### src/rtl/wb_arbiter_if.sv
// Writeback arbiter bus: producer channels in, regfile write ports out.
// master = execution-unit / regfile side, slave = the arbiter.
interface wb_arbiter_if #(
   parameter int NUM_FU    = 4,
   parameter int NUM_WB    = 2,
   parameter int WORD_W    = 64,
   parameter int PREG_W    = 7,
   parameter int ROB_PTR_W = 5
);
   localparam int FU_ID_W = $clog2(NUM_FU);

   logic [NUM_FU-1:0]           fu_valid_in;
   logic [NUM_FU-1:0]           fu_ready_out;
   logic [NUM_FU*PREG_W-1:0]    fu_preg_in;
   logic [NUM_FU*WORD_W-1:0]    fu_data_in;
   logic [NUM_FU*ROB_PTR_W-1:0] fu_rob_ptr_in;

   logic [NUM_WB-1:0]           wb_valid_out;
   logic [NUM_WB*PREG_W-1:0]    wb_preg_out;
   logic [NUM_WB*WORD_W-1:0]    wb_data_out;
   logic [NUM_WB*ROB_PTR_W-1:0] wb_rob_ptr_out;
   logic [NUM_WB*FU_ID_W-1:0]   wb_fu_id_out;

   modport master (
      output fu_valid_in, fu_preg_in, fu_data_in, fu_rob_ptr_in,
      input  fu_ready_out,
      input  wb_valid_out, wb_preg_out, wb_data_out, wb_rob_ptr_out, wb_fu_id_out
   );

   modport slave (
      input  fu_valid_in, fu_preg_in, fu_data_in, fu_rob_ptr_in,
      output fu_ready_out,
      output wb_valid_out, wb_preg_out, wb_data_out, wb_rob_ptr_out, wb_fu_id_out
   );
endinterface

### src/rtl/wb_arbiter.sv
// Writeback arbiter: NUM_FU producer channels, each behind a FIFO, share
// NUM_WB regfile write ports granted round-robin. A grant is a pop; the
// regfile never backpressures.
// Optional macro WB_ARB_BYPASS_EN: an empty channel with valid input may be
// granted in the same cycle straight from its input payload.
module wb_arbiter #(
   parameter int NUM_FU     = 4,
   parameter int NUM_WB     = 2,
   parameter int FIFO_DEPTH = 4,
   parameter int WORD_W     = 64,
   parameter int PREG_W     = 7,
   parameter int ROB_PTR_W  = 5
) (
   input  logic        clk_in,
   input  logic        rst_in,
   input  logic        flush_in,
   wb_arbiter_if.slave bus
);
   localparam int FU_ID_W = $clog2(NUM_FU);
   localparam int PTR_W   = $clog2(FIFO_DEPTH);
   localparam int CNT_W   = $clog2(FIFO_DEPTH + 1);
   localparam int NG_W    = $clog2(NUM_WB + 1);

   // FIFO storage (payload only, never reset) and FIFO control state
   logic [PREG_W-1:0]    r_preg [NUM_FU][FIFO_DEPTH];
   logic [WORD_W-1:0]    r_data [NUM_FU][FIFO_DEPTH];
   logic [ROB_PTR_W-1:0] r_rob  [NUM_FU][FIFO_DEPTH];
   logic [PTR_W-1:0]     r_rd_ptr [NUM_FU];
   logic [PTR_W-1:0]     r_wr_ptr [NUM_FU];
   logic [CNT_W-1:0]     r_count  [NUM_FU];
   logic [FU_ID_W-1:0]   r_rr_ptr;

   // Unpacked views of the inputs and of each channel's candidate payload
   logic [PREG_W-1:0]    w_in_preg [NUM_FU];
   logic [WORD_W-1:0]    w_in_data [NUM_FU];
   logic [ROB_PTR_W-1:0] w_in_rob  [NUM_FU];
   logic [PREG_W-1:0]    w_hd_preg [NUM_FU];
   logic [WORD_W-1:0]    w_hd_data [NUM_FU];
   logic [ROB_PTR_W-1:0] w_hd_rob  [NUM_FU];

   logic [NUM_FU-1:0]    w_empty;
   logic [NUM_FU-1:0]    w_ready;
   logic [NUM_FU-1:0]    w_byp;
   logic [NUM_FU-1:0]    w_elig;
   logic [NUM_FU-1:0]    w_grant;
   logic [NUM_FU-1:0]    w_push;
   logic [NUM_FU-1:0]    w_pop;
   logic [FU_ID_W-1:0]   w_sel [NUM_WB];
   logic [NG_W-1:0]      w_ngrant;
   logic [FU_ID_W-1:0]   w_next_rr;

   // Per-channel status, eligibility and the payload each channel would present
   always_comb begin
      for (int i = 0; i < NUM_FU; i++) begin
         w_in_preg[i] = bus.fu_preg_in[i*PREG_W +: PREG_W];
         w_in_data[i] = bus.fu_data_in[i*WORD_W +: WORD_W];
         w_in_rob[i]  = bus.fu_rob_ptr_in[i*ROB_PTR_W +: ROB_PTR_W];
         w_empty[i]   = (r_count[i] == '0);
         // Ready looks only at registered occupancy; a pop this cycle does not
         // open the FIFO until the next one.
         w_ready[i]   = ~rst_in & (r_count[i] < CNT_W'(FIFO_DEPTH));
`ifdef WB_ARB_BYPASS_EN
         w_byp[i]     = w_empty[i] & bus.fu_valid_in[i] & ~flush_in & ~rst_in;
`else
         w_byp[i]     = 1'b0;
`endif
         w_elig[i]    = ~flush_in & (~w_empty[i] | w_byp[i]);
         w_hd_preg[i] = w_byp[i] ? w_in_preg[i] : r_preg[i][r_rd_ptr[i]];
         w_hd_data[i] = w_byp[i] ? w_in_data[i] : r_data[i][r_rd_ptr[i]];
         w_hd_rob[i]  = w_byp[i] ? w_in_rob[i]  : r_rob[i][r_rd_ptr[i]];
      end
   end

   // Round-robin scan from r_rr_ptr: first NUM_WB eligible channels win,
   // the j-th winner in scan order drives port j
   always_comb begin
      int                 v_pos;
      logic [FU_ID_W-1:0] v_idx;
      logic [NG_W-1:0]    v_n;
      v_pos     = 0;
      v_idx     = '0;
      v_n       = '0;
      w_grant   = '0;
      w_next_rr = r_rr_ptr;
      for (int j = 0; j < NUM_WB; j++) begin
         w_sel[j] = '0;
      end
      for (int k = 0; k < NUM_FU; k++) begin
         v_pos = int'(r_rr_ptr) + k;
         if (v_pos >= NUM_FU) begin
            v_pos = v_pos - NUM_FU;
         end
         v_idx = FU_ID_W'(v_pos);
         if (w_elig[v_idx] && (v_n < NG_W'(NUM_WB))) begin
            w_grant[v_idx] = 1'b1;
            for (int j = 0; j < NUM_WB; j++) begin
               if (NG_W'(j) == v_n) begin
                  w_sel[j] = v_idx;
               end
            end
            v_n       = v_n + NG_W'(1);
            w_next_rr = (v_pos == NUM_FU - 1) ? '0 : FU_ID_W'(v_pos + 1);
         end
      end
      w_ngrant = v_n;
   end

   // Push/pop decisions: a bypassed grant is consumed without touching the FIFO
   always_comb begin
      for (int i = 0; i < NUM_FU; i++) begin
         w_pop[i]  = w_grant[i] & ~w_byp[i];
         w_push[i] = bus.fu_valid_in[i] & w_ready[i] & ~flush_in
                     & ~(w_grant[i] & w_byp[i]);
      end
   end

   // Drive write ports from the selected channel heads
   always_comb begin
      for (int j = 0; j < NUM_WB; j++) begin
         bus.wb_valid_out[j]                          = (NG_W'(j) < w_ngrant);
         bus.wb_preg_out[j*PREG_W +: PREG_W]          = w_hd_preg[w_sel[j]];
         bus.wb_data_out[j*WORD_W +: WORD_W]          = w_hd_data[w_sel[j]];
         bus.wb_rob_ptr_out[j*ROB_PTR_W +: ROB_PTR_W] = w_hd_rob[w_sel[j]];
         bus.wb_fu_id_out[j*FU_ID_W +: FU_ID_W]       = w_sel[j];
      end
   end

   assign bus.fu_ready_out = w_ready;

   // FIFO pointers, occupancy and round-robin pointer; flush beats push/pop
   always_ff @(posedge clk_in or posedge rst_in) begin
      if (rst_in) begin
         for (int i = 0; i < NUM_FU; i++) begin
            r_rd_ptr[i] <= '0;
            r_wr_ptr[i] <= '0;
            r_count[i]  <= '0;
         end
         r_rr_ptr <= '0;
      end else if (flush_in) begin
         for (int i = 0; i < NUM_FU; i++) begin
            r_rd_ptr[i] <= '0;
            r_wr_ptr[i] <= '0;
            r_count[i]  <= '0;
         end
         r_rr_ptr <= '0;
      end else begin
         for (int i = 0; i < NUM_FU; i++) begin
            if (w_push[i]) begin
               r_wr_ptr[i] <= r_wr_ptr[i] + PTR_W'(1);
            end
            if (w_pop[i]) begin
               r_rd_ptr[i] <= r_rd_ptr[i] + PTR_W'(1);
            end
            r_count[i] <= r_count[i] + CNT_W'(w_push[i]) - CNT_W'(w_pop[i]);
         end
         if (w_ngrant != '0) begin
            r_rr_ptr <= w_next_rr;
         end
      end
   end

   // FIFO payload write at the tail slot
   always_ff @(posedge clk_in) begin
      for (int i = 0; i < NUM_FU; i++) begin
         if (w_push[i]) begin
            r_preg[i][r_wr_ptr[i]] <= w_in_preg[i];
            r_data[i][r_wr_ptr[i]] <= w_in_data[i];
            r_rob[i][r_wr_ptr[i]]  <= w_in_rob[i];
         end
      end
   end
endmodule

### src/flat_wrapper.sv
// flat-port wrapper written by rule: the top's interface ports become plain ports
module wb_arbiter_flat 
#(
   parameter int NUM_FU     = 4,
   parameter int NUM_WB     = 2,
   parameter int FIFO_DEPTH = 4,
   parameter int WORD_W     = 64,
   parameter int PREG_W     = 7,
   parameter int ROB_PTR_W  = 5
)
  (clk_in, rst_in, flush_in, bus_fu_valid_in, bus_fu_preg_in, bus_fu_data_in, bus_fu_rob_ptr_in, bus_fu_ready_out, bus_wb_valid_out, bus_wb_preg_out, bus_wb_data_out, bus_wb_rob_ptr_out, bus_wb_fu_id_out);
  wb_arbiter_if #(.NUM_FU(NUM_FU), .NUM_WB(NUM_WB), .WORD_W(WORD_W), .PREG_W(PREG_W), .ROB_PTR_W(ROB_PTR_W)) bus_i ();
  input  logic clk_in;
  input  logic rst_in;
  input  logic flush_in;
  input wire logic [$bits(bus_i.fu_valid_in)-1:0] bus_fu_valid_in;
  input wire logic [$bits(bus_i.fu_preg_in)-1:0] bus_fu_preg_in;
  input wire logic [$bits(bus_i.fu_data_in)-1:0] bus_fu_data_in;
  input wire logic [$bits(bus_i.fu_rob_ptr_in)-1:0] bus_fu_rob_ptr_in;
  output wire logic [$bits(bus_i.fu_ready_out)-1:0] bus_fu_ready_out;
  output wire logic [$bits(bus_i.wb_valid_out)-1:0] bus_wb_valid_out;
  output wire logic [$bits(bus_i.wb_preg_out)-1:0] bus_wb_preg_out;
  output wire logic [$bits(bus_i.wb_data_out)-1:0] bus_wb_data_out;
  output wire logic [$bits(bus_i.wb_rob_ptr_out)-1:0] bus_wb_rob_ptr_out;
  output wire logic [$bits(bus_i.wb_fu_id_out)-1:0] bus_wb_fu_id_out;
  assign bus_i.fu_valid_in = bus_fu_valid_in;
  assign bus_i.fu_preg_in = bus_fu_preg_in;
  assign bus_i.fu_data_in = bus_fu_data_in;
  assign bus_i.fu_rob_ptr_in = bus_fu_rob_ptr_in;
  assign bus_fu_ready_out = bus_i.fu_ready_out;
  assign bus_wb_valid_out = bus_i.wb_valid_out;
  assign bus_wb_preg_out = bus_i.wb_preg_out;
  assign bus_wb_data_out = bus_i.wb_data_out;
  assign bus_wb_rob_ptr_out = bus_i.wb_rob_ptr_out;
  assign bus_wb_fu_id_out = bus_i.wb_fu_id_out;
  wb_arbiter #(.NUM_FU(NUM_FU), .NUM_WB(NUM_WB), .FIFO_DEPTH(FIFO_DEPTH), .WORD_W(WORD_W), .PREG_W(PREG_W), .ROB_PTR_W(ROB_PTR_W)) u_core (.clk_in(clk_in), .rst_in(rst_in), .flush_in(flush_in), .bus(bus_i));
endmodule
### config.mk
export PLATFORM = ihp-sg13g2
export DESIGN_NAME = wb_arbiter_flat
export DESIGN_NICKNAME = d
export VERILOG_FILES = /design/src/rtl/wb_arbiter_if.sv /design/src/rtl/wb_arbiter.sv /design/src/flat_wrapper.sv
export SDC_FILE = /design/constraint.sdc
export NUM_CORES = 1
export LEC_CHECK = 0
export BUFFER_PORTS_ARGS = -buffer_cell sg13g2_buf_2
export CAP_MARGIN = 20
export CORE_ASPECT_RATIO = 0.5
export CORE_MARGIN = 22
export CORE_UTILIZATION = 35
export CTS_CLUSTER_DIAMETER = 150
export DETAILED_ROUTE_END_ITERATION = 10
export PLACE_DENSITY = 0.65
export SLEW_MARGIN = 5
export SYNTH_ARGS = -nofsm -noshare
export SYNTH_HDL_FRONTEND = slang
export SYNTH_SLANG_ARGS = --single-unit
### constraint.sdc
create_clock -name clk_in -period 1.7 [get_ports clk_in]
set_clock_uncertainty 0.15 [all_clocks]
set_input_delay 0.255 -clock clk_in [delete_from_list [all_inputs] [get_ports clk_in]]
set_output_delay 0.255 -clock clk_in [all_outputs]
set_load 0.1 [all_outputs]
**Word-level counts from Yosys, hierarchy flattened**

Memory sizes are Yosys's and may differ from the RTL's.
Cells that the tools add are included.

- $lt $le $gt $ge: 35
- Equality and inequality tests: 7
- Muxes and demuxes: 153
- Reductions and logical operators: 30
- Add/sub/neg operators: 30
- Bitwise gates (word level): 35

Operators with widths:

| cell | count |
|---|---|
| 256-bit 2-to-1 mux | 4 |
| 64-bit 2-to-1 mux | 16 |
| 64-bit binary-select mux with 2-bit select | 6 |
| 64-bit demux with 2-bit select | 4 |
| 32-bit by 3-bit == test with 1-bit output (second input constant) | 4 |
| 32-bit 2-to-1 mux | 4 |
| 28-bit 2-to-1 mux | 4 |
| 7-bit 2-to-1 mux | 16 |
| 32-bit by 4-bit greater-or-equal comparator with 1-bit output (second input constant) | 3 |
| 32-bit by 4-bit subtractor with 32-bit output (second input constant) | 3 |
| 7-bit binary-select mux with 2-bit select | 6 |
| 20-bit 2-to-1 mux | 4 |
| 5-bit 2-to-1 mux | 16 |
| 5-bit binary-select mux with 2-bit select | 6 |
| 7-bit demux with 2-bit select | 4 |
| 2-bit 2-to-1 mux | 28 |
| 5-bit demux with 2-bit select | 4 |
| 3-bit greater-or-equal comparator (second input constant) | 10 |
| 2-bit inverter with 3-bit output | 10 |
| 4-bit 2-to-1 mux | 7 |
| 2-bit by 1-bit adder with 2-bit output (second input constant) | 10 |
| 2-bit nonzero test | 10 |
| 1-bit bitwise AND | 16 |
| 8-bit 2-to-1 mux | 2 |
| other kinds (28) | 93 |

- Input bits: 311
- Bits in writable memories: 1,216
- Output and inout bits: 162
- Bits in registers: 30
- Memories kept: 3

Memory list:

| memory | words | bits a word | read ports | clocked after Yosys merged registers in | write ports | RTL line | source |
|---|---|---|---|---|---|---|---|
| u_core.r_data | 4 | 256 | 4 | 0 | 4 | wb_arbiter.sv:26 | `logic [WORD_W-1:0] r_data [NUM_FU][FIFO_DEPTH];` |
| u_core.r_preg | 4 | 28 | 4 | 0 | 4 | wb_arbiter.sv:25 | `logic [PREG_W-1:0] r_preg [NUM_FU][FIFO_DEPTH];` |
| u_core.r_rob | 4 | 20 | 4 | 0 | 4 | wb_arbiter.sv:27 | `logic [ROB_PTR_W-1:0] r_rob [NUM_FU][FIFO_DEPTH];` |

**Longest topological paths before layout**

Gate-level depths: netlist of run 1.

- Depth in word-level cells: 19
- Depth in mapped cells: 13
- Mapped depth without buffers: 7

**Worst setup path before layout of run 1**

No wires, ideal clock.

- Kind: register to output
- Start: reg u_core.r_count[4] in the netlist's numbering
- End: out bus_wb_data_out[60]
- Buffers on the path: 4
- Stages on the path, launching flop included: 10
- Path slack: -0.324 ns
- Data arrival time: 1.619 ns
- Required time: 1.295 ns
- Cell sequence: dfrbpq_1 > buf_4 > nor3_2 > buf_8 > nor2_1 > a21o_1 > a221oi_1 > buf_4 > buf_2 > mux4_1

- Longest elaborated chain between the ends: 19
- Elaborated cells between the ends (all ways): 36
- Classes of those cells: add/sub: 2; order compare: 3; mux: 21; bitwise: 3; reduce/logical: 7

Ends and longest elaborated chain:

| what | RTL line | source |
|---|---|---|
| start: declaration | wb_arbiter.sv:30 | `logic [CNT_W-1:0] r_count [NUM_FU];` |
| start signal: indexed assignment | wb_arbiter.sv:154 | `r_count[i] <= r_count[i] + CNT_W'(w_push[i]) - CNT_W'(w_pop[i]);` |
| 3-bit logical NOT * | wb_arbiter.sv:58 | `w_empty[i] = (r_count[i] == '0);` |
| 1-bit inverter * | wb_arbiter.sv:67 | `w_elig[i] = ~flush_in & (~w_empty[i] \| w_byp[i]);` |
| 1-bit bitwise AND * | wb_arbiter.sv:67 |  |
| 1-bit binary-select mux with 2-bit select | wb_arbiter.sv:94 | `if (w_elig[v_idx] && (v_n < NG_W'(NUM_WB))) begin` |
| 1-bit 2-to-1 mux (not written as such) | wb_arbiter.sv:94 |  |
| 1-bit 2-to-1 mux | wb_arbiter.sv:94 |  |
| 1-bit by 2-bit less-than comparator with 1-bit output | wb_arbiter.sv:94 |  |
| 1-bit logical AND | wb_arbiter.sv:94 |  |
| (+3 left out) | - |  |
| 2-bit 2-to-1 mux | wb_arbiter.sv:94 |  |
| 2-bit less-than comparator / 2-bit logical NOT (equally long branches) | wb_arbiter.sv:94, wb_arbiter.sv:97 |  |
| 1-bit logical AND / 2-bit 2-to-1 mux (equally long branches) | wb_arbiter.sv:94, wb_arbiter.sv:97 |  |
| 4-bit 2-to-1 mux * | wb_arbiter.sv:94 |  |
| net bus_wb_fu_id_out[0] | flat_wrapper.sv:25 | `output wire logic [$bits(bus_i.wb_fu_id_out)-1:0] bus_wb_fu_id_out;` |
| 2-bit inverter with 3-bit output (not written as such) * | wb_arbiter.sv:122 | `bus.wb_data_out[j*WORD_W +: WORD_W] = w_hd_data[w_sel[j]];` |
| 64-bit binary-select mux with 2-bit select * | wb_arbiter.sv:122 |  |
| 64-bit 2-to-1 mux (not written as such) * (2 in series) | wb_arbiter.sv:122 |  |
| end: declaration | flat_wrapper.sv:23 | `output wire logic [$bits(bus_i.wb_data_out)-1:0] bus_wb_data_out;` |

Mark *: on every way through the listed nets, which the timed path passes. The rest lies on a longest branch. The select of a mux whose other input is x is not followed.

**Final worst setup path of run 1**

- Start: reg u_core.r_count[10] in the netlist's numbering
- End: out bus_wb_data_out[93]

- Longest elaborated chain between the ends: 19
- Elaborated cells between the ends (all ways): 35
- Classes of those cells: add/sub: 2; order compare: 3; eq/ne: 3; mux: 20; bitwise: 3; reduce/logical: 4

Ends and longest elaborated chain:

| what | RTL line |
|---|---|
| 3-bit logical NOT * | wb_arbiter.sv:58 |
| 1-bit inverter * | wb_arbiter.sv:67 |
| 1-bit bitwise AND * | wb_arbiter.sv:67 |
| 1-bit binary-select mux with 2-bit select | wb_arbiter.sv:94 |
| 1-bit 2-to-1 mux (not written as such) | wb_arbiter.sv:94 |
| 1-bit 2-to-1 mux | wb_arbiter.sv:94 |
| 1-bit by 2-bit less-than comparator with 1-bit output | wb_arbiter.sv:94 |
| 1-bit logical AND | wb_arbiter.sv:94 |
| (+2 left out) | - |
| 1-bit logical AND | wb_arbiter.sv:94 |
| 2-bit 2-to-1 mux | wb_arbiter.sv:94 |
| 2-bit less-than comparator / 1-bit by 2-bit == test with 1-bit output (equally long branches) | wb_arbiter.sv:94, wb_arbiter.sv:97 |
| 1-bit logical AND / 2-bit 2-to-1 mux (equally long branches) | wb_arbiter.sv:94, wb_arbiter.sv:97 |
| 4-bit 2-to-1 mux * | wb_arbiter.sv:94 |
| 2-bit inverter with 3-bit output (not written as such) * | wb_arbiter.sv:122 |
| 64-bit binary-select mux with 2-bit select * | wb_arbiter.sv:122 |
| 64-bit 2-to-1 mux (not written as such) * (2 in series) | wb_arbiter.sv:122 |

Mark *: on every way between the ends. The rest lies on a longest branch, timed or not. The select of a mux whose other input is x is not followed.

==> key figures, run 1 <==
Worst setup path
  • Worst reg2reg endpoint: u_core.r_rr_ptr[0]$_DFFE_PP0P_
  • Worst-case register-to-register setup slack: -0.22 ns
  • Kind of critical path: reg -> out
  • Reg-to-reg startpoint: u_core.r_count[5]$_DFF_PP0_
  • Worst Path Required: 1.29 ns
  • Origin of the worst setup path: u_core.r_count[10]$_DFF_PP0_
  • Path depth of the worst reg2reg path: 15
  • Kind of launch point of the worst setup path: flop
  • Worst Path Arrival: 2.15 ns
  • Sort of element at the end of the critical path: primary output
  • Largest fanout on the critical path: 8

Yosys
  • Mux contribution to synthesized area: 36.9%
  • Avg Synthesized Cell Area: 30.7 µm²
  • Yosys warning total: 1
  • Dominant synthesized flop cell: dfrbpq_1
  • Dominant combinational cell family by area after synthesis: multiplexers
  • Distinct cells, synth: 35
  • Share of the synthesized area in compound gates (AO/OA/AOI/OAI): 0.581%
  • Syn Inst Count: 3482
  • Xor and xnor area share after synthesis: 0.325%
  • Cell area after technology mapping: 107000 µm²
  • Sequential area share after synthesis: 57.0%
  • Number of synthesized register bits: 1246
  • Synthesized-area fraction occupied by and/or/nand/nor cells: 1.35%

Min path
  • Hold depth: 4
  • Worst hold path endpoint: u_core.r_rd_ptr[7]$_DFFE_PP0P_
  • HP Start: flush_in
  • Hold Crit Class: in -> reg

Power
  • Leakage component of the power: 11300 nW
  • Share of total power in the clock network: 23.2%
  • Switching power: 29.9 mW
  • Cell Pwr Density: approximately 800 nW/µm²
  • Power share of the combinational group: 35.2%
  • Worst IR Drop VDD: 11500 µV
  • Switch share: 25.7%
  • Final Power: 116 mW
  • Pint: roughly 86 mW
  • Sequential group share of total power: 41.6%

Cells and area
  • Net count of the finished layout: 6374
  • Fraction of final layout cells sized beyond drive strength 1: 20.1%
  • Area added between synthesis and finish: 39.2%
  • Non-Filler Cell Area, Final: 149000 µm²
  • Post-layout utilization of the core: just under 50%

Clock tree
  • Root buffer cell: buf_16
  • Insertion delay to the later sink of the worst-skew pair: 0.42 ns
  • Maximum count of clock buffers along a single path: 4
  • CTS tree: built
  • Number of levels the H-tree was split into: 5
  • CTS buffer count: 205
  • Register clock-pin slew on the reported worst setup and hold paths: 0.03 ns
  • Number of clock sinks: between 1000 and 1500

GRT
  • Antenna violations before repair: 9
  • GRT Overall Usage: 8.65%
  • Residual overflow from global routing: 0
  • Global-route wire length before repair: around 360000 µm
  • Vias in the first global route: 40900
  • Pin count of the biggest net entering global routing: 17

Timing
  • Worst Max-Slew Pin Slew: between 0.2 and 0.3 ns
  • Achievable frequency: 391 MHz
  • Fin. Hold Viols: 0
  • Number of max-fanout violations in the final report: 1
  • Clock period minus final worst setup slack: 2.56 ns
  • Portion of the clock cycle consumed by the worst path in the final layout: 150%
  • Aggregate negative setup slack: -117.62 ns
  • Setup repair after global routing missed its margin: yes
  • Number of max-slew violations in the final report: 0
  • Final critical-path setup slack: -0.858 ns
  • Final setup violation count: 160
  • Max_slew headroom: 88.1%

Floorplan
  • Die footprint: roughly 360000 µm²
  • Tap cells: 0
  • Rows: between 100 and 150
  • I/O pin cnt: 473
  • Die Span X: 826 µm
  • Effective utilization at floorplan: a little over a third
  • Overall die height: 435 µm
  • Core Footprint: 304000 µm²

Route
  • Routed wirelength normalized by instance count: 41.1 µm
  • Initial DRT Pass Iterations: 5
  • Routed via count: roughly 37000
  • Post-detailed-route via-to-cell ratio: 6.11
  • Number of antenna-violating nets in the routed design: 0
  • Post-detailed-route DRC marker count: 0
  • Iteration-0 DRC count of the detailed router: roughly 1700
  • Routed wire length: 249000 µm

Outcome
  • Violations in the final reports: fanout limit, setup timing
  • Status: finished with violations

Placement
  • Gp weighted congestion: roughly 0.48
  • Half-perimeter wire length after detailed placement: 200000 µm
  • Port Buf Inserts: 472
  • Standard cell area after detailed placement: 132000 µm²

Run
  • Max capacitance violation total: 0
==> repair_timing <==
item	in CTS	in global routing
gates resized for setup	98	78
setup endpoints to repair	182	362
hold endpoints to repair	1223	0
hold buffers	309	0
setup buffers	42	30
pin swaps	16	23
==> synth_stat cells, drive strengths merged (3+ instances only) <==
cell type | count | area share (%)
a21oi | 20 | 0.17
a221oi | 5 | 0.068
a22oi | 4 | 0.041
buf | 305 | 3.8
dfrbpq | 1246 | 57
inv | 14 | 0.071
mux2 | 1217 | 21
mux4 | 456 | 16
nand2 | 18 | 0.13
nand2b | 9 | 0.076
nand3 | 15 | 0.13
nand3b | 8 | 0.095
nor2 | 52 | 0.38
nor2b | 3 | 0.025
nor3 | 23 | 0.23
nor4 | 5 | 0.061
o21ai | 33 | 0.28
or2 | 6 | 0.051
or3 | 7 | 0.083
or4 | 3 | 0.041
xnor2 | 14 | 0.19
xor2 | 10 | 0.14
==> power by group through the flow <==
stage | Clock [mW] | Combinational (mW) | Sequential (mW)
after floorplan | 0 | 22.3 | 47.9
after global placement | 0 | 38.8 | 48.4
after detailed placement | 0 | 39.0 | 48.7
after CTS | 27.2 | 40.7 | 48.4
after global routing | 28.3 | 42.4 | 48.8
final | 27.0 | 41.0 | 48.4
==> through the flow <==
| stage | hold slack (ns) | cells | worst slack (ns) |
|---|---|---|---|
| floorplan | 0.149 | 4697 | -0.294 |
| global placement | 0.158 | 5497 | -0.456 |
| detailed placement | 0.159 | 5497 | -0.471 |
| CTS | 0.0230 | 6058 | -0.866 |
| global route | 0.0451 | 6068 | -1.08 |
| finish | 0.120 | 6068 | -0.858 |
==> layout make-up <==
cell class                      instances  area [µm²]
Antenna cell                            2        10.9
Clock buffer                          209        9480
Clock inverter                          1        7.26
Fill cell                           15600      155000
Inverter                               14        87.1
Multi-Input combinational cell       1916       42000
Sequential cell                      1246       61100
Tie cell                             1216        8830
Timing Repair Buffer                 1464       27600
==> cell usage in the layout, fill, tap and decap left out, drive strengths merged, types with 6 or more instances in the layout <==
cell         count
dfrbpq        1246
nand3b           8
mux4           456
nand2b           9
o21ai           33
a21oi           20
tiehi         1216
mux2          1217
inv             15
buf           1364
dlygate4sd3    309
xor2            10
or3              7
nor2            52
nand3           15
nand2           18
or2              6
xnor2           14
nor3            23
==> routing by layer <==
metal / track usage (%) / wire length (µm) / up-vias
Metal4: 0.158 / 4650 / 9
Metal3: 12.7 / 98300 / 588
Metal2: 22.7 / 146000 / 17800
Metal1: - / - / 18700
Metal5: 0 / 48 / -
==> cell families (layout without fill, tap and decap cells) <==
kind of cell | after synthesis | in the layout
and+or+nand+nor | 155 | 155
DFF | 1246 | 1246
muxes | 1673 | 1673
xor gates and xnor gates | 24 | 24
AOI/OAI and AO/OA | 64 | 64
buffers and inverters | 319 | 1688
other | 1 | 1218
==> critical path, cell delays in order, from the launching register on <==
cell      delay [ns]
dfrbpq_2        0.19
nor3_2          0.13
buf_8           0.11
buf_16          0.07
buf_1           0.08
o21ai_1         0.07
a21oi_2         0.09
nor3_2          0.05
nor3_2          0.12
buf_2           0.14
buf_16          0.11
buf_8           0.08
buf_16          0.07
mux4_1          0.29
buf_16          0.12
==> worst max path at each step <==
stage,endpoint,cells past startpoint,slack (ns)
6_report,bus_wb_data_out[93],14,-0.86
5_1_grt,bus_wb_data_out[93],14,-1.08
4_1_cts,bus_wb_data_out[124],10,-0.87
3_5_place_dp,bus_wb_data_out[93],10,-0.47
3_3_place_gp,bus_wb_data_out[117],11,-0.46
2_1_floorplan,bus_wb_data_out[60],11,-0.29
==> flip-flops by register name, indices dropped and copies added, names as in the netlist <==
| signal | flops |
|---|---|
| u_core.r_wr_ptr | 8 |
| u_core.r_data | 1024 |
| u_core.r_rd_ptr | 8 |
| u_core.r_rr_ptr | 2 |
| u_core.r_preg | 112 |
| u_core.r_rob | 80 |
| u_core.r_count | 12 |
Note: power is estimated with default switching activity, not from simulation.
==> run 2, diff against run 1 <==
--- a/config.mk
+++ b/config.mk
@@ -7,7 +7,6 @@
 export LEC_CHECK = 0
 export BUFFER_PORTS_ARGS = -buffer_cell sg13g2_buf_2
 export CAP_MARGIN = 20
-export CORE_ASPECT_RATIO = 0.5
 export CORE_MARGIN = 22
 export CORE_UTILIZATION = 35
 export CTS_CLUSTER_DIAMETER = 150
==> run 2 against run 1 <==
  * Via count fell by 3.0%
  * Final area rose by 0.25%
  * Routed wire length fell by 1.3%
  * The run still ends with fanout limit, setup timing unresolved
  * Core utilization barely moved
  * Setup slack improved by 0.043 ns
  * Maximum frequency rose by 1.7%
  * Critical path depth fell by 3
  * Largest power group unchanged
  * Cell count rose by 0.48%
  * Combinational power fell by 1%
  * Power fell by 0.22%
==> key figures, run 2 (synthesized netlist as in run 1, its figures left out) <==
Outcome
  • Status: finished with violations (unchanged)
  • Violations in the final reports: fanout limit, setup timing (unchanged)

Worst setup path
  • Largest fanout on the critical path: 8 (unchanged)
  • Worst Path Arrival: 2.11 ns (was 2.15 ns)
  • Reg-to-reg startpoint: u_core.r_count[6]$_DFF_PP0_ (was u_core.r_count[5]$_DFF_PP0_)
  • Kind of critical path: reg -> out (unchanged)
  • Path depth of the worst reg2reg path: 18 (was 15)
  • Worst Path Required: 1.29 ns (about the same)
  • Slowest cell on the critical path: mux4_1 (unchanged)
  • Worst-case register-to-register setup slack: -0.38 ns (was -0.22 ns)
  • Kind of launch point of the worst setup path: flop (unchanged)
  • CP max stage delay: 0.28 ns (was 0.29 ns)
  • Worst reg2reg endpoint: u_core.r_rr_ptr[0]$_DFFE_PP0P_ (unchanged)
  • Crit-path cells: nor3_2, buf_2, o21ai_1, a21oi_1, nor3_2, nor3_2, buf_2, buf_16, buf_16, mux4_1, buf_16 (was nor3_2, buf_8, buf_16, buf_1, o21ai_1, a21oi_2, nor3_2, nor3_2, buf_2, buf_16, buf_8, buf_16, mux4_1, buf_16)
  • Sort of element at the end of the critical path: primary output (unchanged)

Cells and area
  • Leading cell type in the layout, fill and taps excluded: dfrbpq_1 (unchanged)
  • Max reg flops: 1024 (unchanged)
  • Filler Cell Count: 15800 (was 15600)
  • Inserted Diodes: 0 (was 2)
  • Net count of the finished layout: 6404 (was 6374)
  • Total area of sequential cells: 61100 µm² (about the same)
  • Fraction of final layout cells sized beyond drive strength 1: 20.4% (was 20.1%)
  • Most frequent cells in the layout: dfrbpq_1 (1239), mux2_1 (1217), tiehi (1216), buf_16 (458), mux4_1 (456) (was dfrbpq_1 (1238), mux2_1 (1217), tiehi (1216), buf_16 (465), mux4_1 (456))
  • Area of the multi-input gates: 42000 µm² (about the same)
  • Area added between synthesis and finish: 39.6% (was 39.2%)
  • Non-Filler Cell Area, Final: 149000 µm² (about the same)

Timing
  • Number of max-fanout violations in the final report: 1 (unchanged)
  • Fin. Hold Viols: 0 (unchanged)
  • Number of max-slew violations in the final report: 0 (unchanged)
  • Portion of the clock cycle consumed by the worst path in the final layout: 148% (was 150%)
  • Clock period minus final worst setup slack: 2.51 ns (was 2.56 ns)
  • Final critical-path setup slack: -0.815 ns (was -0.858 ns)
  • Final-layout worst hold slack: 0.141 ns (was 0.120 ns)
  • Aggregate negative setup slack: -119.25 ns (was -117.62 ns)
  • Setup repair after global routing missed its margin: yes (unchanged)
  • Final setup violation count: 163 (was 160)
  • Max_slew headroom: 88.6% (was 88.1%)
  • Achievable frequency: 398 MHz (was 391 MHz)
  • Worst Max-Slew Pin Slew: 0.285 ns (was 0.298 ns)

Floorplan
  • Effective utilization at floorplan: 35.1% (was 35.2%)
  • I/O pin cnt: 473 (unchanged)
  • Rows: 146 (was 103)
  • Tap cells: 0 (unchanged)
  • Core Footprint: 305000 µm² (was 304000 µm²)
  • Overall die height: 597 µm (was 435 µm)
  • Die footprint: 357000 µm² (was 359000 µm²)
  • Die Span X: 597 µm (was 826 µm)

Clock tree
  • Root buffer cell: buf_16 (unchanged)
  • Number of levels the H-tree was split into: 5 (unchanged)
  • CTS buffer count: 206 (was 205)
  • Register clock-pin slew on the reported worst setup and hold paths: 0.03 ns (about the same)
  • Insertion delay to the later sink of the worst-skew pair: 0.44 ns (was 0.42 ns)
  • Maximum count of clock buffers along a single path: 4 (unchanged)
  • CTS tree: built (unchanged)
  • Number of clock sinks: 1246 (unchanged)

Route
  • Iteration-0 DRC count of the detailed router: 1425 (was 1733)
  • Initial DRT Pass Iterations: 4 (was 5)
  • Post-detailed-route DRC marker count: 0 (unchanged)
  • Number of antenna-violating nets in the routed design: 0 (unchanged)
  • Routed wire length: 246000 µm (was 249000 µm)
  • Routed via count: 36000 (was 37100)
  • Post-detailed-route via-to-cell ratio: 5.90 (was 6.11)
  • Routed wirelength normalized by instance count: 40.3 µm (was 41.1 µm)

Run
  • Max capacitance violation total: 0 (unchanged)

Power
  • Final Power: 116 mW (about the same)
  • Worst IR Drop VDD: 13600 µV (was 11500 µV)
  • Cell Pwr Density: 777 nW/µm² (was 781 nW/µm²)
  • Leakage component of the power: 11200 nW (was 11300 nW)

GRT
  • Antenna violations before repair: 8 (was 9)
  • Residual overflow from global routing: 0 (unchanged)
  • Vias in the first global route: 40600 (was 40900)
  • Global-route wire length before repair: 349000 µm (was 355000 µm)
  • Pin count of the biggest net entering global routing: 17 (unchanged)
  • GRT Overall Usage: 8.75% (was 8.65%)

Min path
  • Worst hold path endpoint: u_core.r_wr_ptr[2]$_DFFE_PP0P_ (was u_core.r_rd_ptr[7]$_DFFE_PP0P_)
  • HP Start: flush_in (unchanged)
  • Hold Crit Class: in -> reg (unchanged)
  • Hold depth: 3 (was 4)

Placement
  • Port Buf Inserts: 472 (unchanged)
  • Standard cell area after detailed placement: 133000 µm² (was 132000 µm²)
  • Half-perimeter wire length after detailed placement: 193000 µm (was 200000 µm)
  • Gp weighted congestion: 0.526 (was 0.477)
-- run 2: cell types whose count changed in the layout (fill, tap and decap cells not counted), sizes merged --
| cell | previous run | this run |
|---|---|---|
| antennanp | 2 | 0 |
| buf | 1364 | 1392 |
| dlygate4sd2 | 0 | 1 |
| dlygate4sd3 | 309 | 311 |
-- run 2: repair_timing --
action                                  in CTS  in global routing
hold buffers                               312                  0
endpoints found under the setup margin     321                676
pin swaps                                   21                 29
gates resized for setup                    111                 67
endpoints found under the hold margin     1229                  0
setup buffers                               53                 51
gates cloned                                 0                  0
-- run 2: worst max-delay path, delay by kind of cell (launching register included) --
| family | cells | cell delay, ns |
|---|---|---|
| AOI/OAI and AO/OA | 2 | 0.21 |
| buffers and inverters | 5 | 0.60 |
| DFF | 1 | 0.20 |
| muxes | 1 | 0.28 |
| and+or+nand+nor | 3 | 0.39 |
-- run 2: metrics by stage --
stage / cells / utilization, % / worst slack [ns]
after detailed placement: 5507 / 43.5 / -0.733
after floorplan: 4697 / - / -0.294
after global routing: 6097 / 49.0 / -1.11
after CTS: 6081 / 48.8 / -0.955
final: 6097 / 49.0 / -0.815
after global placement: 5507 / 43.5 / -0.723
-- run 2: cell type report --
| cell class | count | share of cell area (%) |
|---|---|---|
| multi-input cells | 1916 | 28.1 |
| flip-flops and latches | 1246 | 40.9 |
| clock buffers | 211 | 6.38 |
| clock inverters | 1 | 0.00728 |
| tie cells | 1216 | 5.91 |
| repair buffers | 1493 | 18.7 |
| inverters | 14 | 0.0571 |
-- run 2: worst max path at each step --
stage / from / endpoint / slack, ns
2_1_floorplan: u_core.r_count[8]$_DFF_PP0_ / bus_wb_data_out[60] / -0.29
3_3_place_gp: flush_in / bus_wb_data_out[46] / -0.72
3_5_place_dp: flush_in / bus_wb_data_out[45] / -0.73
4_1_cts: u_core.r_count[9]$_DFF_PP0_ / bus_wb_data_out[45] / -0.96
5_1_grt: u_core.r_count[10]$_DFF_PP0_ / bus_wb_data_out[91] / -1.11
6_report: u_core.r_count[4]$_DFF_PP0_ / bus_wb_data_out[91] / -0.81
-- run 2: report_power, final --
part	switching (mW)	total [mW]	internal [mW]
combinational	18.7	40.6	21.9
sequential	1.75	48.3	46.6
clock	9.22	27.2	18.0
total	29.6	116	86.5
-- run 2: routing by layer --
metal	GRT usage, %	routed length (µm)	vias up
Metal3	15.1	116000	378
Metal4	0.191	3220	16
Metal5	0	125	-
Metal1	-	-	18800
Metal2	20.1	127000	16800
==> run 3, diff against run 2 <==
--- a/config.mk
+++ b/config.mk
@@ -5,12 +5,13 @@
 export SDC_FILE = /design/constraint.sdc
 export NUM_CORES = 1
 export LEC_CHECK = 0
-export BUFFER_PORTS_ARGS = -buffer_cell sg13g2_buf_2
+export BUFFER_PORTS_ARGS = -buffer_cell sg13g2_buf_4
 export CAP_MARGIN = 20
 export CORE_MARGIN = 22
 export CORE_UTILIZATION = 35
 export CTS_CLUSTER_DIAMETER = 150
 export DETAILED_ROUTE_END_ITERATION = 10
+export GPL_TIMING_DRIVEN = 0
 export PLACE_DENSITY = 0.65
 export SLEW_MARGIN = 5
 export SYNTH_ARGS = -nofsm -noshare
==> run 3 against run 2 <==
  * The flow still finishes with violations (fanout limit, setup timing)
  * First-iteration DRC count grew 17%
  * Maximum frequency shrank 6.4%
  * Largest power group unchanged
  * Critical path depth grew 18
  * Die area is the same
  * Critical path type is now reg -> reg
  * Global-route usage grew 0.79 points
  * Clock power is essentially flat
  * Sequential share of layout area grew 0.30 points
  * Core utilization shrank 0.35 points
  * Via count grew 1.7%
  * Setup slack lost 0.17 ns
==> key figures, run 3 (synthesized netlist as in run 1, its figures left out) <==
Worst setup path
  • Sort of element at the end of the critical path: flop (was primary output)
  • Crit path max-delay family: buffers and inverters (unchanged)
  • Worst-case register-to-register setup slack: -0.99 ns (was -0.38 ns)
  • Cell seen most often among critical-path stages: buf_1
  • Largest fanout on the critical path: 4 (was 8)
  • Worst Path Required: 1.86 ns (was 1.29 ns)
  • Kind of critical path: reg -> reg (was reg -> out)
  • Worst Path Arrival: 2.85 ns (was 2.11 ns)
  • Kind of launch point of the worst setup path: flop (unchanged)
  • Buf/Inv on CP: 23 (was 5)
  • Slowest cell on the critical path: or4_1 (was mux4_1)
  • CP max stage delay: 0.22 ns (was 0.28 ns)

Run
  • Max capacitance violation total: 0 (unchanged)

GRT
  • Pin count of the biggest net entering global routing: 17 (unchanged)
  • Antenna violations before repair: 7 (was 8)
  • Vias in the first global route: 40400 (was 40600)
  • GRT Overall Usage: 9.54% (was 8.75%)
  • Global-route wire length before repair: 372000 µm (was 349000 µm)
  • Residual overflow from global routing: 0 (unchanged)

Route
  • Metal3 layer wire length in the routed design: 125000 µm (was 116000 µm)
  • Routed via count: 36600 (was 36000)
  • Metal4 WL: 5030 µm (was 3220 µm)
  • Routed wirelength normalized by instance count: 44.1 µm (was 40.3 µm)
  • Iteration-0 DRC count of the detailed router: 1663 (was 1425)
  • Uppermost layer routed: Metal5 (unchanged)
  • Post-route Metal2 wirelength: 139000 µm (was 127000 µm)
  • Number of antenna-violating nets in the routed design: 0 (unchanged)
  • Routed wire length: 270000 µm (was 246000 µm)
  • Initial DRT Pass Iterations: 5 (was 4)
  • Post-detailed-route via-to-cell ratio: 5.98 (was 5.90)
  • Post-detailed-route DRC marker count: 0 (unchanged)

Timing
  • Setup repair after global routing missed its margin: yes (unchanged)
  • Max_slew headroom: 75.1% (was 88.6%)
  • Final-layout worst hold slack: 0.161 ns (was 0.141 ns)
  • Clock period minus final worst setup slack: 2.69 ns (was 2.51 ns)
  • Number of max-slew violations in the final report: 0 (unchanged)
  • Aggregate negative setup slack: -200.89 ns (was -119.25 ns)
  • Final setup violation count: 693 (was 163)
  • Final critical-path setup slack: -0.987 ns (was -0.815 ns)
  • Number of max-fanout violations in the final report: 1 (unchanged)
  • Fin. Hold Viols: 0 (unchanged)
  • Worst Max-Slew Pin Slew: 0.623 ns (was 0.285 ns)
  • Achievable frequency: 372 MHz (was 398 MHz)
  • Portion of the clock cycle consumed by the worst path in the final layout: 158% (was 148%)

Min path
  • Hold Crit Class: in -> reg (unchanged)

Clock tree
  • Insertion delay to the later sink of the worst-skew pair: 0.44 ns (about the same)
  • Number of levels the H-tree was split into: 5 (unchanged)
  • Root buffer cell: buf_16 (unchanged)
  • Number of clock sinks: 1246 (unchanged)
  • Register clock-pin slew on the reported worst setup and hold paths: 0.03 ns (about the same)
  • Maximum count of clock buffers along a single path: 4 (unchanged)
  • CTS buffer count: 206 (unchanged)
  • CTS tree: built (unchanged)

Power
  • Cell Pwr Density: 756 nW/µm² (was 777 nW/µm²)
  • Leakage component of the power: 11300 nW (was 11200 nW)
  • Worst IR Drop VDD: 15600 µV (was 13600 µV)

Cells and area
  • Area added between synthesis and finish: 38.6% (was 39.6%)
  • Net count of the finished layout: 6429 (was 6404)
  • Leading cell type in the layout, fill and taps excluded: dfrbpq_1 (unchanged)
  • Filler Cell Count: 15900 (was 15800)
  • Max reg flops: 1024 (unchanged)
  • Most frequent cells in the layout: dfrbpq_1 (1235), mux2_1 (1217), tiehi (1216), mux4_1 (456), buf_4 (418) (was dfrbpq_1 (1239), mux2_1 (1217), tiehi (1216), buf_16 (458), mux4_1 (456))
  • Total area of sequential cells: 61100 µm² (about the same)
  • Non-Filler Cell Area, Final: 148000 µm² (was 149000 µm²)
  • Area of the multi-input gates: 42000 µm² (about the same)
  • Fraction of final layout cells sized beyond drive strength 1: 19.4% (was 20.4%)

Placement
  • Half-perimeter wire length after detailed placement: 211000 µm (was 193000 µm)
  • Gp weighted congestion: 0.514 (was 0.526)
  • Worst slack at placement: -1.94 ns (was -0.733 ns)
  • Port Buf Inserts: 470 (was 472)
  • Standard cell area after detailed placement: 126000 µm² (was 133000 µm²)

Floorplan
  • Rows: 146 (unchanged)
  • Die footprint: 357000 µm² (unchanged)
  • Overall die height: 597 µm (unchanged)
  • Effective utilization at floorplan: 35.1% (unchanged)
  • Core Footprint: 305000 µm² (unchanged)
  • Die Span X: 597 µm (unchanged)
  • I/O pin cnt: 473 (unchanged)
  • Tap cells: 0 (unchanged)

Outcome
  • Violations in the final reports: fanout limit, setup timing (unchanged)
  • Status: finished with violations (unchanged)
## run 3: area by class of cell
cell class / instances / share of cell area [%]
antenna: 1 / 0.00367
buffer: 282 / 3.86
clock buffer: 211 / 6.45
inverter: 14 / 0.0575
multi-input combinational: 1916 / 28.3
sequential: 1246 / 41.2
tie: 1216 / 5.95
timing repair buffer: 1236 / 14.2
## run 3: worst reg2reg max path, delay by kind of cell (launching register included)
| kind | cells | stage delay [ns] |
|---|---|---|
| flops | 1 | 0.18 |
| compound gates | 3 | 0.18 |
| buf+inv | 23 | 1.65 |
| simple gates | 3 | 0.41 |
## run 3: through the flow
stage | util, % | cells | total power [mW]
2_1_floorplan | - | 4697 | 70.2
3_3_place_gp | 40.6 | 5167 | 78.3
3_5_place_dp | 41.1 | 5411 | 79.1
4_1_cts | 47.4 | 6006 | 111
5_1_grt | 48.6 | 6121 | 115
6_report | 48.6 | 6122 | 112
## run 3: what timing repair did
| item | CTS | global route |
|---|---|---|
| resized for setup | 507 | 310 |
| hold buffers | 312 | 0 |
| endpoints found under the setup margin | 1038 | 1236 |
| hold endpoints to repair | 1228 | 0 |
| setup buffers | 83 | 136 |
| pin swaps | 19 | 26 |
## run 3: worst paths after layout
kind	from	end	depth (start not counted)
setup / recovery	u_core.r_count[4]$_DFF_PP0_	u_core.r_rr_ptr[0]$_DFFE_PP0P_	29
setup reg to reg	u_core.r_count[4]$_DFF_PP0_	u_core.r_rr_ptr[0]$_DFFE_PP0P_	29
min in group asynchronous	rst_in	u_core.r_wr_ptr[5]$_DFFE_PP0P_	4
hold / removal	flush_in	u_core.r_rr_ptr[0]$_DFFE_PP0P_	5
hold reg to reg	u_core.r_data[0][174]$_DFFE_PP_	u_core.r_data[0][174]$_DFFE_PP_	1
max in group asynchronous	rst_in	u_core.r_wr_ptr[0]$_DFFE_PP0P_	6
## run 3: report_power, final
group	switching (mW)	total, mW	internal [mW]
clock	9.35	27.4	18.1
combinational	18.6	36.5	17.9
sequential	1.72	48.3	46.6
total	29.6	112	82.6
## run 3: per-layer routing
layer | vias to the layer above | global-route usage (%)
Metal1 | 18900 | -
Metal2 | 17200 | 22.1
Metal3 | 479 | 16.3
Metal4 | 25 | 0.287
Metal5 | - | 0
